<file path="src/rtl/fifo_wr_arbiter.sv">
`default_nettype none
// ============================================================================
//  Module   : fifo_wr_arbiter
//  Purpose  : Arbitrates N_REQ asynchronous button-style requesters onto the
//             write port of one shared FIFO. Each requester level is
//             synchronized and edge-detected into a pending bit. A
//             round-robin FSM (IDLE -> LOAD -> PULSE -> SETTLE) then issues
//             one slow, well-separated write per pending request. Lost
//             requests are counted in a saturating counter.
//  Ports    : clk        - clock, rising edge
//             rst        - asynchronous active-high reset
//             req        - per-requester asynchronous request level
//             din        - packed requester data, slice i = din[i*DW +: DW]
//             fifo_full  - full flag from the shared FIFO
//             fifo_wr    - registered write strobe
//             fifo_din   - registered write data, stable LOAD..end of SETTLE
//             grant      - registered one-hot owner, zero when idle
//             ack        - registered one-cycle pulse when a write is issued
//             drop_cnt   - saturating count of requests lost to overlap
//  Revision : 1.0 - initial release
// ============================================================================
module fifo_wr_arbiter #(
    parameter int N_REQ  = 3,
    parameter int DW     = 3,
    parameter int SETTLE = 3
) (
    input  logic                clk,
    input  logic                rst,
    input  logic [N_REQ-1:0]    req,
    input  logic [N_REQ*DW-1:0] din,
    input  logic                fifo_full,
    output logic                fifo_wr,
    output logic [DW-1:0]       fifo_din,
    output logic [N_REQ-1:0]    grant,
    output logic [N_REQ-1:0]    ack,
    output logic [7:0]          drop_cnt
);

    localparam int IW = $clog2(N_REQ);

    localparam logic [1:0] c_ST_IDLE   = 2'd0;
    localparam logic [1:0] c_ST_LOAD   = 2'd1;
    localparam logic [1:0] c_ST_PULSE  = 2'd2;
    localparam logic [1:0] c_ST_SETTLE = 2'd3;

    localparam logic [IW-1:0] c_LAST_RST    = IW'(N_REQ - 1);
    localparam logic [3:0]    c_SETTLE_LAST = 4'(SETTLE - 1);

    // ------------------------------------------------------------------
    // State
    // ------------------------------------------------------------------
    logic [N_REQ-1:0] sync1_q, sync1_d;
    logic [N_REQ-1:0] sync2_q, sync2_d;
    logic [N_REQ-1:0] prev_q,  prev_d;
    logic [1:0]       warm_q,  warm_d;
    logic [N_REQ-1:0] pend_q,  pend_d;
    logic [7:0]       drop_cnt_q, drop_cnt_d;
    logic [1:0]       state_q, state_d;
    logic [IW-1:0]    win_q,   win_d;
    logic [IW-1:0]    last_q,  last_d;
    logic [3:0]       cnt_q,   cnt_d;
    logic [N_REQ-1:0] grant_q, grant_d;
    logic [N_REQ-1:0] ack_q,   ack_d;
    logic             fifo_wr_q, fifo_wr_d;
    logic [DW-1:0]    fifo_din_q, fifo_din_d;

    // ------------------------------------------------------------------
    // Combinational helpers
    // ------------------------------------------------------------------
    logic [N_REQ-1:0] w_rise;
    logic [N_REQ-1:0] w_clr;
    logic [N_REQ-1:0] w_drop;
    logic [3:0]       w_ndrop;
    logic [8:0]       w_drop_sum;
    logic             w_any;
    logic             w_found;
    logic [IW-1:0]    w_pick;
    logic [IW-1:0]    w_cand;
    int               w_idx;
    logic             w_start;

    function automatic logic [N_REQ-1:0] onehot(input logic [IW-1:0] i);
        logic [N_REQ-1:0] v;
        v    = '0;
        v[i] = 1'b1;
        return v;
    endfunction

    // ------------------------------------------------------------------
    // Synchronizers, edge detection, pending bits and drop counter
    // ------------------------------------------------------------------
    always_comb begin
        sync1_d = req;
        sync2_d = sync1_q;
        prev_d  = sync2_q;

        // Edges are ignored until the synchronizer chain and the previous-
        // level register all hold real samples, so a request that was already
        // high when reset released does not look like a fresh press.
        warm_d = (warm_q == 2'd3) ? 2'd3 : warm_q + 2'd1;
        w_rise = (warm_q == 2'd3) ? (sync2_q & ~prev_q) : '0;

        w_clr  = (state_q == c_ST_PULSE) ? onehot(win_q) : '0;

        // An edge landing in the PULSE cycle of its own requester is a new
        // request, not an overlap, so it is neither dropped nor cleared.
        w_drop = w_rise & pend_q & ~w_clr;
        pend_d = (pend_q & ~w_clr) | w_rise;

        w_ndrop = 4'd0;
        for (int i = 0; i < N_REQ; i++) begin
            w_ndrop = w_ndrop + {3'd0, w_drop[i]};
        end
        w_drop_sum = {1'b0, drop_cnt_q} + {5'd0, w_ndrop};
        drop_cnt_d = w_drop_sum[8] ? 8'hFF : w_drop_sum[7:0];
    end

    // ------------------------------------------------------------------
    // Round-robin pick: first pending index after last, wrapping
    // ------------------------------------------------------------------
    always_comb begin
        w_any   = |pend_q;
        w_found = 1'b0;
        w_pick  = last_q;
        w_idx   = 0;
        w_cand  = '0;
        for (int k = 1; k <= N_REQ; k++) begin
            w_idx = int'(last_q) + k;
            if (w_idx >= N_REQ) begin
                w_idx = w_idx - N_REQ;
            end
            w_cand = IW'(w_idx);
            if (!w_found && pend_q[w_cand]) begin
                w_found = 1'b1;
                w_pick  = w_cand;
            end
        end
    end

    // ------------------------------------------------------------------
    // Transaction FSM
    // ------------------------------------------------------------------
    always_comb begin
        state_d    = state_q;
        win_d      = win_q;
        last_d     = last_q;
        cnt_d      = cnt_q;
        grant_d    = grant_q;
        fifo_din_d = fifo_din_q;
        fifo_wr_d  = 1'b0;
        ack_d      = '0;
        w_start    = 1'b0;

        case (state_q)
            c_ST_IDLE: begin
                grant_d = '0;
                if (w_any) begin
                    w_start = 1'b1;
                end
            end
            c_ST_LOAD: begin
                if (!fifo_full) begin
                    state_d   = c_ST_PULSE;
                    fifo_wr_d = 1'b1;
                    ack_d     = grant_q;
                end
            end
            c_ST_PULSE: begin
                last_d  = win_q;
                cnt_d   = c_SETTLE_LAST;
                state_d = c_ST_SETTLE;
            end
            c_ST_SETTLE: begin
                if (cnt_q == 4'd0) begin
                    // The final SETTLE cycle performs the IDLE arbitration
                    // itself, so back-to-back writes are spaced by exactly
                    // LOAD + PULSE + SETTLE cycles.
                    if (w_any) begin
                        w_start = 1'b1;
                    end else begin
                        state_d = c_ST_IDLE;
                        grant_d = '0;
                    end
                end else begin
                    cnt_d = cnt_q - 4'd1;
                end
            end
            default: begin
                state_d = c_ST_IDLE;
                grant_d = '0;
            end
        endcase

        if (w_start) begin
            state_d    = c_ST_LOAD;
            win_d      = w_pick;
            grant_d    = onehot(w_pick);
            fifo_din_d = din[int'(w_pick)*DW +: DW];
        end
    end

    // ------------------------------------------------------------------
    // Registers
    // ------------------------------------------------------------------
    always_ff @(posedge clk or posedge rst) begin
        if (rst) begin
            sync1_q    <= '0;
            sync2_q    <= '0;
            prev_q     <= '0;
            warm_q     <= 2'd0;
            pend_q     <= '0;
            drop_cnt_q <= 8'd0;
            state_q    <= c_ST_IDLE;
            win_q      <= '0;
            last_q     <= c_LAST_RST;
            cnt_q      <= 4'd0;
            grant_q    <= '0;
            ack_q      <= '0;
            fifo_wr_q  <= 1'b0;
            fifo_din_q <= '0;
        end else begin
            sync1_q    <= sync1_d;
            sync2_q    <= sync2_d;
            prev_q     <= prev_d;
            warm_q     <= warm_d;
            pend_q     <= pend_d;
            drop_cnt_q <= drop_cnt_d;
            state_q    <= state_d;
            win_q      <= win_d;
            last_q     <= last_d;
            cnt_q      <= cnt_d;
            grant_q    <= grant_d;
            ack_q      <= ack_d;
            fifo_wr_q  <= fifo_wr_d;
            fifo_din_q <= fifo_din_d;
        end
    end

    assign fifo_wr  = fifo_wr_q;
    assign fifo_din = fifo_din_q;
    assign grant    = grant_q;
    assign ack      = ack_q;
    assign drop_cnt = drop_cnt_q;

endmodule
`default_nettype wire

</file>
<file path="config.mk">
export PLATFORM = asap7
export DESIGN_NAME = fifo_wr_arbiter
export DESIGN_NICKNAME = d
export VERILOG_FILES = /design/src/rtl/fifo_wr_arbiter.sv
export SDC_FILE = /design/constraint.sdc
export NUM_CORES = 1
export LEC_CHECK = 0
export ABC_AREA = 1
export BUFFER_PORTS_ARGS = -buffer_cell BUFx2_ASAP7_75t_R
export CAP_MARGIN = 10
export CORE_MARGIN = 1.2
export CORE_UTILIZATION = 50
export CORNER = BC
export DETAILED_ROUTE_END_ITERATION = 8
export PLACE_DENSITY = 0.72
export RECOVER_POWER = 50
export SYNTH_ARGS = -nofsm -noshare
export SYNTH_HDL_FRONTEND = slang
export SYNTH_SLANG_ARGS = --single-unit
</file>
<file path="constraint.sdc">
# times in ps, capacitances in fF
create_clock -name clk -period 513 [get_ports clk]
set_input_delay 76.95 -clock clk [delete_from_list [all_inputs] [get_ports clk]]
set_output_delay 76.95 -clock clk [all_outputs]
set_load 3 [all_outputs]
</file>
==> results.tsv, run 1 <==
stage	metric	value	unit
worst_setup_path	crit_path_start	state_q[0]	
place	post_dp_cell_area	38.1	sq um
sta	skew	3.70	ps
clock_network	path_clk_slew	26	ps
synth	ys_seq_area_share	48.1	%
worst_setup_path	crit_type	reg -> reg	
power_and_ir_drop	powerDensity	17800	mW/mm^2
sta	fin_crit_sh	70.9	%
worst_setup_path	cp-end-kind	flip-flop	
synth	synth_compound_area_share	14.5	%
synth	yosys.area_share.simple	25.1	%
worst_setup_path	path_common_cell	INVx1	
detailed_routing	wl_per_cell	1.36	um
worst_setup_path	worstPathCellList	INVx1, NOR2x1, AO21x1, OR2x2, FAx1, INVx1, OR3x1, FAx1, AND3x1, NAND2x1, NOR2x1, AND3x1, INVx1, OAI21x1	
detailed_routing	wl_m2	193	um
power_and_ir_drop	leakagePower	0.0176	uW
place	portBuffers	32	
clock_network	cts_buffers	5	
clock_network	cts_setup_buffers	0	
sta	setup_violations	0	
global_routing	grt_pass1_vias	1985	
sta	tightestPinTransition	96.3	ps
clock_network	holdBufCountCts	0	
die	die_h	10.5	um
place	place.gp.congestion	0.562	
die	core	63.0	sq um
worst_setup_path	worstPathRequired	539	ps
sta	hold_violations	0	
detailed_routing	ant_nets	0	
synth	yosys_warnings	1	
global_routing	track_usage	5.74	%
layout	fin_nets	329	
detailed_routing	wl_m3	251	um
status	status	finished clean	
clock_network	htreeDepth	2	
layout	drive_gt1_share	21.2	%
place	dpl.hpwl	400	um
layout	syn_to_final_growth	17.2	%
global_routing	grt_start_max_net_pins	43	
worst_setup_path	slowest_delay	53	ps
global_routing	grt_pass1_wl	833	um
sta	tns	0	ps
clock_network	cts_tree	built	
detailed_routing	routed_wl	502	um
synth	synthXorXnorAreaFrac	1.06	%
synth	ys_types	31	
clock_network	clockRootBuffer	BUFx2	
worst_setup_path	cp.arrival	390	ps
detailed_routing	num_vias	2038	
worst_setup_path	cp_max_fo	6	
global_routing	grt.overflow.total	0	
die	initial_core_util	52.6	%
detailed_routing	drc	0	
detailed_routing	viasPerCell	5.51	
synth	synth_comb_area_leader	simple AND/OR/NAND/NOR gates	
layout	diodes	0	
min_path	hold_path.startpoint	sync1_q[0]	
worst_setup_path	cp-start-kind	flip-flop	
synth	ys_ff_latch	42	
layout	layout_common_cells	INVx1, DFFASRHQNx1, TIEHIx1	
synth	synthAdderAreaFrac	1.23	%
sta	timing.slew.headroom	69.9	%
sta	rsz0062_at_grt	false	
min_path	min_path_type	reg -> reg	
synth	syn_area_per_cell	0.141	sq um
worst_setup_path	r2r_start	state_q[0]	
clock_network	clock_latency	39	ps
sta	fin_crit	364	ps
flow_run	drv_cap	0	
synth	postSynthCellCount	235	
place	dp_cells	361	
clock_network	cts.sinks	42	
layout	fin_cells	370	
detailed_routing	drt_iter0_markers	34	
die	ios	33	
synth	syn_area	33.1	sq um
die	rows	29	
detailed_routing	wl_m4	34	um
clock_network	cts_resized	0	
sta	whs	31.8	ps
die	fp.dieW	10.5	um
worst_setup_path	critPathBufInv	3	
detailed_routing	first_pass_iters	3	
power_and_ir_drop	peakVddDrop	3.15	mV
sta	slew_violations	0	
worst_setup_path	slowest_stage	DFFASRHQNx1	
layout	final_common_cell	INVx1	
die	dieArea	111	sq um
sta	max_freq	2750	MHz
worst_setup_path	crit_family	simple AND/OR/NAND/NOR gates	
layout	stdcell_area	38.8	sq um
clock_network	clockBufferDepth	2	
-- synthesized netlist by cell type (all sizes together) --
master | number | area share [%]
FA | 2 | 1.2
OR2 | 2 | 0.53
AND4 | 1 | 0.35
OAI21 | 11 | 3.9
XOR2 | 1 | 0.53
TIEHI | 1 | 0.13
OA21 | 3 | 0.92
AOI21 | 7 | 2.5
OAI22 | 2 | 0.88
OR3 | 1 | 0.26
DFFASRHQN | 42 | 48
NOR2 | 24 | 6.7
NOR3 | 4 | 1.9
INV | 54 | 7.6
OR4 | 4 | 1.2
AND2 | 10 | 2.6
NAND3 | 5 | 2.4
XNOR2 | 1 | 0.53
BUF | 5 | 2.4
AO21 | 22 | 5.8
AND3 | 9 | 2.4
AOI211 | 1 | 0.53
NAND2 | 23 | 6.6
-- final cells by class --
cell class / instances / area [sq um]
clock buffer: 6 / 0.437
tap: 58 / 1.69
timing repair buffer: 34 / 2.48
fill: 392 / 24.2
sequential: 42 / 15.9
multi-input combinational: 133 / 13.9
clock inverter: 1 / 0.0875
tie: 42 / 1.84
inverter: 54 / 2.51
-- metrics by stage --
stage               total power (uW)  worst slack, ps  util, %
floorplan                        601              171        -
global placement                 641              156     60.5
global route                     721              135     61.6
detailed placement               643              153     60.5
finish                           693              149     61.6
CTS                              697              149     61.4
-- cells by family (layout without fill, tap and decap cells) --
| kind of cell | Yosys count | in the layout |
|---|---|---|
| AO/OA/AOI/OAI | 46 | 46 |
| XOR/XNOR | 2 | 2 |
| adder cells (fa/ha/maj) | 2 | 2 |
| buffers and inverters | 59 | 95 |
| flip-flops | 42 | 42 |
| other | 1 | 42 |
| AND/OR/NAND/NOR | 83 | 83 |
-- registers in the layout, summed over array words and instances (netlist names) --
name / flops
sync1_q: 3
fifo_din: 3
cnt_q: 4
warm_q: 2
drop_cnt: 8
last_q: 2
prev_q: 3
ack: 3
win_q: 2
pend_q: 3
grant: 3
state_q: 2
prev_d: 3
fifo_wr: 1
-- power by group --
group | internal, uW | switching (uW) | leakage [uW] | total [uW]
registers | 166 | 44.6 | 0.00487 | 211
logic | 164 | 262 | 0.0124 | 426
clock network | 17.0 | 38.5 | 0.000326 | 55.5
total | 348 | 345 | 0.0176 | 693
-- path summary, 6_finish.rpt --
path	slack [ps]	to	cells past startpoint
min in group asynchronous	35	prev_d[1]	2
setup / recovery	149	drop_cnt[3]	14
hold reg to reg	32	prev_d[0]	1
setup reg to reg	149	drop_cnt[3]	14
max in group asynchronous	400	last_q[1]	3
hold / removal	32	prev_d[0]	1
-- routing by layer --
layer | share of wire (%) | vias to the layer above | global-route usage, %
M7 | 0 | - | 0
M6 | 0 | 0 | 0
M5 | 4.4 | 0 | 2.22
M4 | 6.8 | 25 | 2.21
M3 | 50 | 70 | 11.8
M2 | 38 | 1118 | 11.8
M1 | - | 825 | -
(Power assumes the default switching activity.)
==> run 2, diff against run 1 <==
--- a/config.mk
+++ b/config.mk
@@ -5,14 +5,14 @@
 export SDC_FILE = /design/constraint.sdc
 export NUM_CORES = 1
 export LEC_CHECK = 0
-export ABC_AREA = 1
+export ABC_AREA = 0
 export BUFFER_PORTS_ARGS = -buffer_cell BUFx2_ASAP7_75t_R
 export CAP_MARGIN = 10
 export CORE_MARGIN = 1.2
 export CORE_UTILIZATION = 50
 export CORNER = BC
 export DETAILED_ROUTE_END_ITERATION = 8
-export PLACE_DENSITY = 0.72
+export PLACE_DENSITY = 0.73
 export RECOVER_POWER = 50
 export SYNTH_ARGS = -nofsm -noshare
 export SYNTH_HDL_FRONTEND = slang
==> constraint.sdc (replaced) <==
# times in ps, capacitances in fF
create_clock -name clk -period 345 [get_ports clk]
set_input_delay 51.75 -clock clk [delete_from_list [all_inputs] [get_ports clk]]
set_output_delay 51.75 -clock clk [all_outputs]
set_load 3 [all_outputs]
==> run 2 against run 1 <==
Global-route usage increased by 0.16 points; die area decreased by 9.6%; sequential power increased by 37%; clock-buffer cell count increased by 1; core utilization increased by 3.8 points; sequential share of layout area increased by 3.1 points; setup slack got worse by 140 ps; critical path type unchanged.
==> results.tsv, run 2 <==
stage	metric	value	unit	change
synth	yosysTopAreaCell	DFFASRHQNx1		unchanged
synth	synth_area_leaders	DFFASRHQNx1, INVx1, AO21x1, NAND2x1, AND2x2		was DFFASRHQNx1, INVx1, AO21x1, NOR2x1, NAND2x1
sta	slew_violations	0		unchanged
synth	syn_area_per_cell	0.150	sq um	was 0.141 sq um
sta	fin_crit	332	ps	was 364 ps
detailed_routing	first_pass_iters	3		unchanged
layout	fillers	321		was 392
global_routing	grt_pass1_vias	1784		was 1,985
worst_setup_path	cp-end-kind	flip-flop		unchanged
detailed_routing	num_vias	1944		was 2,038
layout	syn_to_final_growth	24.2	%	was 17.2%
power_and_ir_drop	powerDensity	22600	mW/mm^2	was 17,800 mW/mm^2
synth	synth_top_area_share	54.8	%	was 48.1%
die	core	55.1	sq um	was 63.0 sq um
detailed_routing	routed_wl	466	um	was 502 um
sta	skew	3.35	ps	was 3.70 ps
global_routing	grt.overflow.total	0		unchanged
power_and_ir_drop	finalPower	814	uW	was 693 uW
die	fp.dieW	10.0	um	was 10.5 um
power_and_ir_drop	leakagePower	0.0164	uW	was 0.0176 uW
global_routing	grt_start_max_net_pins	43		unchanged
place	place.gp.congestion	0.533		was 0.562
clock_network	path_clk_slew	29	ps	was 26 ps
sta	tightestPinTransition	135	ps	was 96.3 ps
layout	drive_gt1_share	29.1	%	was 21.2%
detailed_routing	ant_nets	0		unchanged
worst_setup_path	cp.arrival	360	ps	was 390 ps
detailed_routing	drc	0		unchanged
clock_network	clockRootBuffer	BUFx2		unchanged
clock_network	holdBufCountCts	0		unchanged
place	portBuffers	32		unchanged
clock_network	cts_tree	built		unchanged
worst_setup_path	cp_max_fo	6		unchanged
min_path	min_path_type	in -> reg		was reg -> reg
die	rows	27		was 29
die	dieArea	100	sq um	was 111 sq um
worst_setup_path	r2r_cells	13		was 14
worst_setup_path	r2r_start	state_q[1]		was state_q[0]
clock_network	clock_latency	40	ps	was 39 ps
place	dpl.hpwl	357	um	was 400 um
sta	hold_violations	0		unchanged
sta	timing.slew.headroom	57.9	%	was 69.9%
synth	ys_types	32		was 31
layout	fin_nets	294		was 329
worst_setup_path	worstPathRequired	373	ps	was 539 ps
synth	ys_async_sr_fraction	100	%	unchanged
worst_setup_path	r2r_setup_slack	13	ps	was 149 ps
clock_network	htreeDepth	2		unchanged
detailed_routing	drt_iter0_markers	35		was 34
die	initial_core_util	52.7	%	was 52.6%
global_routing	track_usage	5.90	%	was 5.74%
sta	whs	7.11	ps	was 31.8 ps
layout	final_common_cell	INVx1		unchanged
worst_setup_path	r2r-end	drop_cnt[2]		was drop_cnt[3]
synth	synth_ff_type	DFFASRHQNx1		unchanged
worst_setup_path	cp-start-kind	flip-flop		unchanged
layout	largest_reg_flops	8		unchanged
synth	postSynthCellCount	194		was 235
worst_setup_path	crit_type	reg -> reg		unchanged
synth	synth.most_common_cell	INVx1		unchanged
layout	diodes	0		unchanged
synth	ys_ff_latch	42		unchanged
flow_run	drv_cap	0		unchanged
sta	setup_violations	0		unchanged
die	ios	33		unchanged
clock_network	cts.sinks	42		unchanged
status	status	finished clean		unchanged
sta	tns	0	ps	unchanged
global_routing	grt_pass1_wl	767	um	was 833 um
layout	regArea	15.9	sq um	unchanged
clock_network	clockBufferDepth	2		unchanged
detailed_routing	wl_per_cell	1.40	um	was 1.36 um
synth	synth_common_cells	INVx1, DFFASRHQNx1, AO21x1, NAND2x1, AND2x2		was INVx1, DFFASRHQNx1, AO21x1, NOR2x1, NAND2x1
sta	fin_crit_sh	96.1	%	was 70.9%
synth	ys_seq_area_share	54.8	%	was 48.1%
min_path	holdPathEnd	sync1_q[2]		was prev_d[0]
layout	multi_input_area	11.0	sq um	was 13.9 sq um
min_path	hold_path.startpoint	req[2]		was sync1_q[0]
synth	syn_area	29.0	sq um	was 33.1 sq um
sta	rsz0062_at_grt	false		unchanged
sta	max_freq	3020	MHz	was 2750 MHz
detailed_routing	viasPerCell	5.86		was 5.51
power_and_ir_drop	peakVddDrop	4.46	mV	was 3.15 mV
synth	yosys_warnings	1		unchanged
clock_network	cts_buffers	5		unchanged
die	die_h	10.0	um	was 10.5 um
min_path	hold_path_depth	1		unchanged
layout	layout_common_cells	INVx1, DFFASRHQNx1, TIEHIx1		unchanged
[run 2: repair_timing]
action	in CTS	in global routing
gates resized for setup	0	2
endpoints found under the setup margin	0	6
setup buffers	0	1
[run 2: critical path, stage by stage (launching register included)]
cell         delay, ps
DFFASRHQNx1         49
INVx2                9
AND3x1              24
AO21x1              20
OR2x2               19
FAx1                27
INVx1               14
OR3x1               28
FAx1                23
INVx1               13
OR4x1               35
OR2x6               25
NOR3x2              14
OR2x2               19
[run 2: power breakdown]
group | total [uW] | leakage [uW] | switching (uW) | internal, uW
combinational | 404 | 0.0109 | 215 | 189
sequential | 289 | 0.00486 | 50.2 | 239
clock | 121 | 0.000723 | 60.3 | 60.5
total | 814 | 0.0164 | 325 | 489
[run 2: cell families after synthesis]
logic type | Yosys count | synth area share [%]
buffers and inverters | 48 | 7.94
flip-flops | 42 | 54.8
adder cells (fa/ha/maj) | 2 | 1.41
AND/OR/NAND/NOR | 62 | 20.5
AO/OA/AOI/OAI | 38 | 14.6
XOR/XNOR | 1 | 0.552
other | 1 | 0.151
[run 2: routing by layer]
metal	global-route usage [%]	share of wire, %	up-vias	routed length, um
M7	0	0	-	0
M6	0	0	0	0
M5	2.19	3.4	0	16
M4	2.15	9.0	15	42
M3	11.4	48	90	223
M2	13.3	39	1098	183
M1	-	-	741	-
[run 2: how the worst max path moves through the flow]
stage          startpoint          end  slack, ps  cells past startpoint
4_1_cts        state_q[1]  drop_cnt[2]      0.008                     13
3_3_place_gp   state_q[1]  drop_cnt[2]         10                     13
3_5_place_dp   state_q[1]  drop_cnt[2]          5                     13
5_1_grt        state_q[1]  drop_cnt[2]        0.9                     13
2_1_floorplan  state_q[1]  drop_cnt[2]          5                     13
6_report       state_q[1]  drop_cnt[2]         13                     13
[run 2: area by class of cell]
type,instances,share of cell area [%]
clock buffers,7,2.30
clock inverters,1,0.202
inverters,45,5.54
multi-input cells,103,30.4
flip-flops and latches,42,44.2
well taps,54,4.37
tie cells,42,5.10
repair buffers,38,7.89
[run 2: through the flow]
stage	setup WS (ps)	util, %	instances	instance area, sq um
CTS	0.00788	65.0	331	35.8
detailed placement	5.07	63.4	323	34.9
floorplan	5.09	-	235	30.8
global placement	9.74	63.4	323	34.9
finish	13.5	65.4	332	36.1
global route	0.877	65.4	332	36.1
==> run 3, diff against run 2 <==
--- a/config.mk
+++ b/config.mk
@@ -5,14 +5,14 @@
 export SDC_FILE = /design/constraint.sdc
 export NUM_CORES = 1
 export LEC_CHECK = 0
-export ABC_AREA = 0
+export ABC_AREA = 1
 export BUFFER_PORTS_ARGS = -buffer_cell BUFx2_ASAP7_75t_R
 export CAP_MARGIN = 10
 export CORE_MARGIN = 1.2
 export CORE_UTILIZATION = 50
 export CORNER = BC
 export DETAILED_ROUTE_END_ITERATION = 8
-export PLACE_DENSITY = 0.73
+export PLACE_DENSITY = 0.71
 export RECOVER_POWER = 50
 export SYNTH_ARGS = -nofsm -noshare
 export SYNTH_HDL_FRONTEND = slang
==> run 3 against run 2 <==
Setup slack improved by 4.0 ps; final cell count increased by 14%; via count rose by 8.9%; total power increased by 32%; largest cell class unchanged; hold slack worse by 0.12 ps; clock skew rose by 0.53 ps; combinational power grew 64%; non-clock buffer count grew 2; register-to-register slack gained 4 ps.
==> results.tsv, run 3 (synthesis gave the netlist of run 1 again) <==
stage	metric	value	unit	change
status	status	finished clean		unchanged
sta	setup_violations	0		unchanged
worst_setup_path	r2r-end	drop_cnt[3]		was drop_cnt[2]
clock_network	cts_resized	0		unchanged
place	dpl.hpwl	411	um	was 357 um
detailed_routing	viasPerCell	5.62		was 5.86
worst_setup_path	slowest_stage	DFFASRHQNx1		unchanged
place	portBuffers	32		unchanged
sta	skew	3.89	ps	was 3.35 ps
place	place.gp.congestion	0.567		was 0.533
layout	stdcell_area	39.6	sq um	was 36.1 sq um
worst_setup_path	slowest_delay	52	ps	was 49 ps
clock_network	path_clk_slew	28	ps	was 29 ps
clock_network	cts_tree	built		unchanged
layout	fin_cells	377		was 332
place	dp_cells	368		was 323
worst_setup_path	r2r_start	state_q[1]		unchanged
die	rows	29		was 27
sta	slew_violations	0		unchanged
layout	largest_reg_flops	8		unchanged
layout	fillers	380		was 321
power_and_ir_drop	powerDensity	27100	mW/mm^2	was 22,600 mW/mm^2
global_routing	grt_pass1_wl	887	um	was 767 um
clock_network	clockBufferDepth	2		unchanged
clock_network	cts_buffers	5		unchanged
sta	tns	0	ps	unchanged
die	core	63.0	sq um	was 55.1 sq um
sta	rsz0062_at_grt	false		unchanged
clock_network	htreeDepth	2		unchanged
sta	tightestPinTransition	102	ps	was 135 ps
flow_run	drv_cap	0		unchanged
clock_network	cts_setup_buffers	0		unchanged
die	dieArea	111	sq um	was 100 sq um
layout	final_common_cell	INVx1		unchanged
worst_setup_path	worstPathCellList	INVx1, AND3x1, AO21x1, OR2x2, FAx1, INVx1, OR3x1, FAx1, AND3x1, NAND2x1, NOR2x1, AND3x1, INVx1, OAI21x1		was INVx2, AND3x1, AO21x1, OR2x2, FAx1, INVx1, OR3x1, FAx1, INVx1, OR4x1, OR2x6, NOR3x2, OR2x2
layout	layout_common_cells	INVx1, DFFASRHQNx1, TIEHIx1		unchanged
power_and_ir_drop	peakVddDrop	5.98	mV	was 4.46 mV
worst_setup_path	crit_family	simple AND/OR/NAND/NOR gates		unchanged
clock_network	holdBufCountCts	0		unchanged
global_routing	grt_start_max_net_pins	31		was 43
detailed_routing	drt_iter0_markers	34		was 35
detailed_routing	num_vias	2117		was 1,944
worst_setup_path	crit_type	reg -> reg		unchanged
global_routing	track_usage	6.13	%	was 5.90%
global_routing	grt_pass1_vias	2054		was 1,784
worst_setup_path	r2r_cells	14		was 13
worst_setup_path	crit_path_start	state_q[1]		unchanged
worst_setup_path	cp-start-kind	flip-flop		unchanged
worst_setup_path	critPathBufInv	3		unchanged
global_routing	grt.overflow.total	0		unchanged
layout	fin_nets	335		was 294
die	initial_core_util	52.6	%	was 52.7%
sta	fin_crit_sh	94.9	%	was 96.1%
min_path	min_path_type	in -> reg		unchanged
sta	layout_setup_ws	17.5	ps	was 13.5 ps
worst_setup_path	cp_max_fo	3		was 6
detailed_routing	wl_per_cell	1.36	um	was 1.40 um
layout	syn_to_final_growth	19.6	%	was 24.2%
worst_setup_path	cp-end-kind	flip-flop		unchanged
sta	timing.slew.headroom	68.1	%	was 57.9%
worst_setup_path	cp.arrival	355	ps	was 360 ps
sta	fin_crit	328	ps	was 332 ps
worst_setup_path	crit_cells	14		was 13
sta	hold_violations	0		unchanged
place	post_dp_cell_area	38.8	sq um	was 34.9 sq um
worst_setup_path	r2r_setup_slack	17	ps	was 13 ps
die	ios	33		unchanged
detailed_routing	first_pass_iters	3		unchanged
detailed_routing	routed_wl	512	um	was 466 um
detailed_routing	drc	0		unchanged
place	post-place-ws	14.4	ps	was 5.07 ps
power_and_ir_drop	finalPower	1070	uW	was 814 uW
die	die_h	10.5	um	was 10.0 um
clock_network	clock_latency	40	ps	about the same
worst_setup_path	worstPathRequired	372	ps	was 373 ps
detailed_routing	ant_nets	0		unchanged
power_and_ir_drop	leakagePower	0.0183	uW	was 0.0164 uW
layout	diodes	0		unchanged
clock_network	clockRootBuffer	BUFx2		unchanged
layout	drive_gt1_share	22.9	%	was 29.1%
worst_setup_path	critPathCapture	drop_cnt[3]		was drop_cnt[2]
die	fp.dieW	10.5	um	was 10.0 um
sta	max_freq	3050	MHz	was 3020 MHz
clock_network	cts.sinks	42		unchanged
==> run 3: final cells by class <==
cell class | instances | area (sq um) | area share, %
Sequential cell | 42 | 15.9 | 40.2
Multi-Input combinational cell | 133 | 13.9 | 35.0
Timing Repair Buffer | 40 | 3.02 | 7.62
Inverter | 54 | 2.51 | 6.33
Tie cell | 42 | 1.84 | 4.64
Tap cell | 58 | 1.69 | 4.27
Clock buffer | 7 | 0.671 | 1.69
Clock inverter | 1 | 0.102 | 0.258
==> run 3: worst min path at each step <==
stage / from / cells after the start / slack, ps / end
2_1_floorplan: sync1_q[0] / 1 / 31 / prev_d[0]
3_3_place_gp: sync1_q[0] / 1 / 31 / prev_d[0]
3_5_place_dp: sync1_q[1] / 1 / 32 / prev_d[1]
4_1_cts: req[1] / 1 / 6 / sync1_q[1]
5_1_grt: req[1] / 1 / 4 / sync1_q[1]
6_report: req[1] / 1 / 7 / sync1_q[1]
==> run 3: per-layer routing <==
metal,vias up,GRT usage (%),wire (um)
M2,1156,13.2,191
M5,0,2.30,23
M1,838,-,-
M6,0,0,0
M3,96,12.1,255
M4,27,2.47,43
M7,-,0,0
==> run 3: stage by stage <==
step	utilization, %	hold WS (ps)
floorplan	-	30.8
global placement	61.5	31.2
detailed placement	61.5	31.9
CTS	62.7	6.12
global route	62.9	3.62
finish	62.9	6.99
==> run 3: where the power goes <==
part	total, uW	switching, uW	internal, uW
Clock	107	61.1	45.6
Combinational	664	404	260
Sequential	303	55.7	247
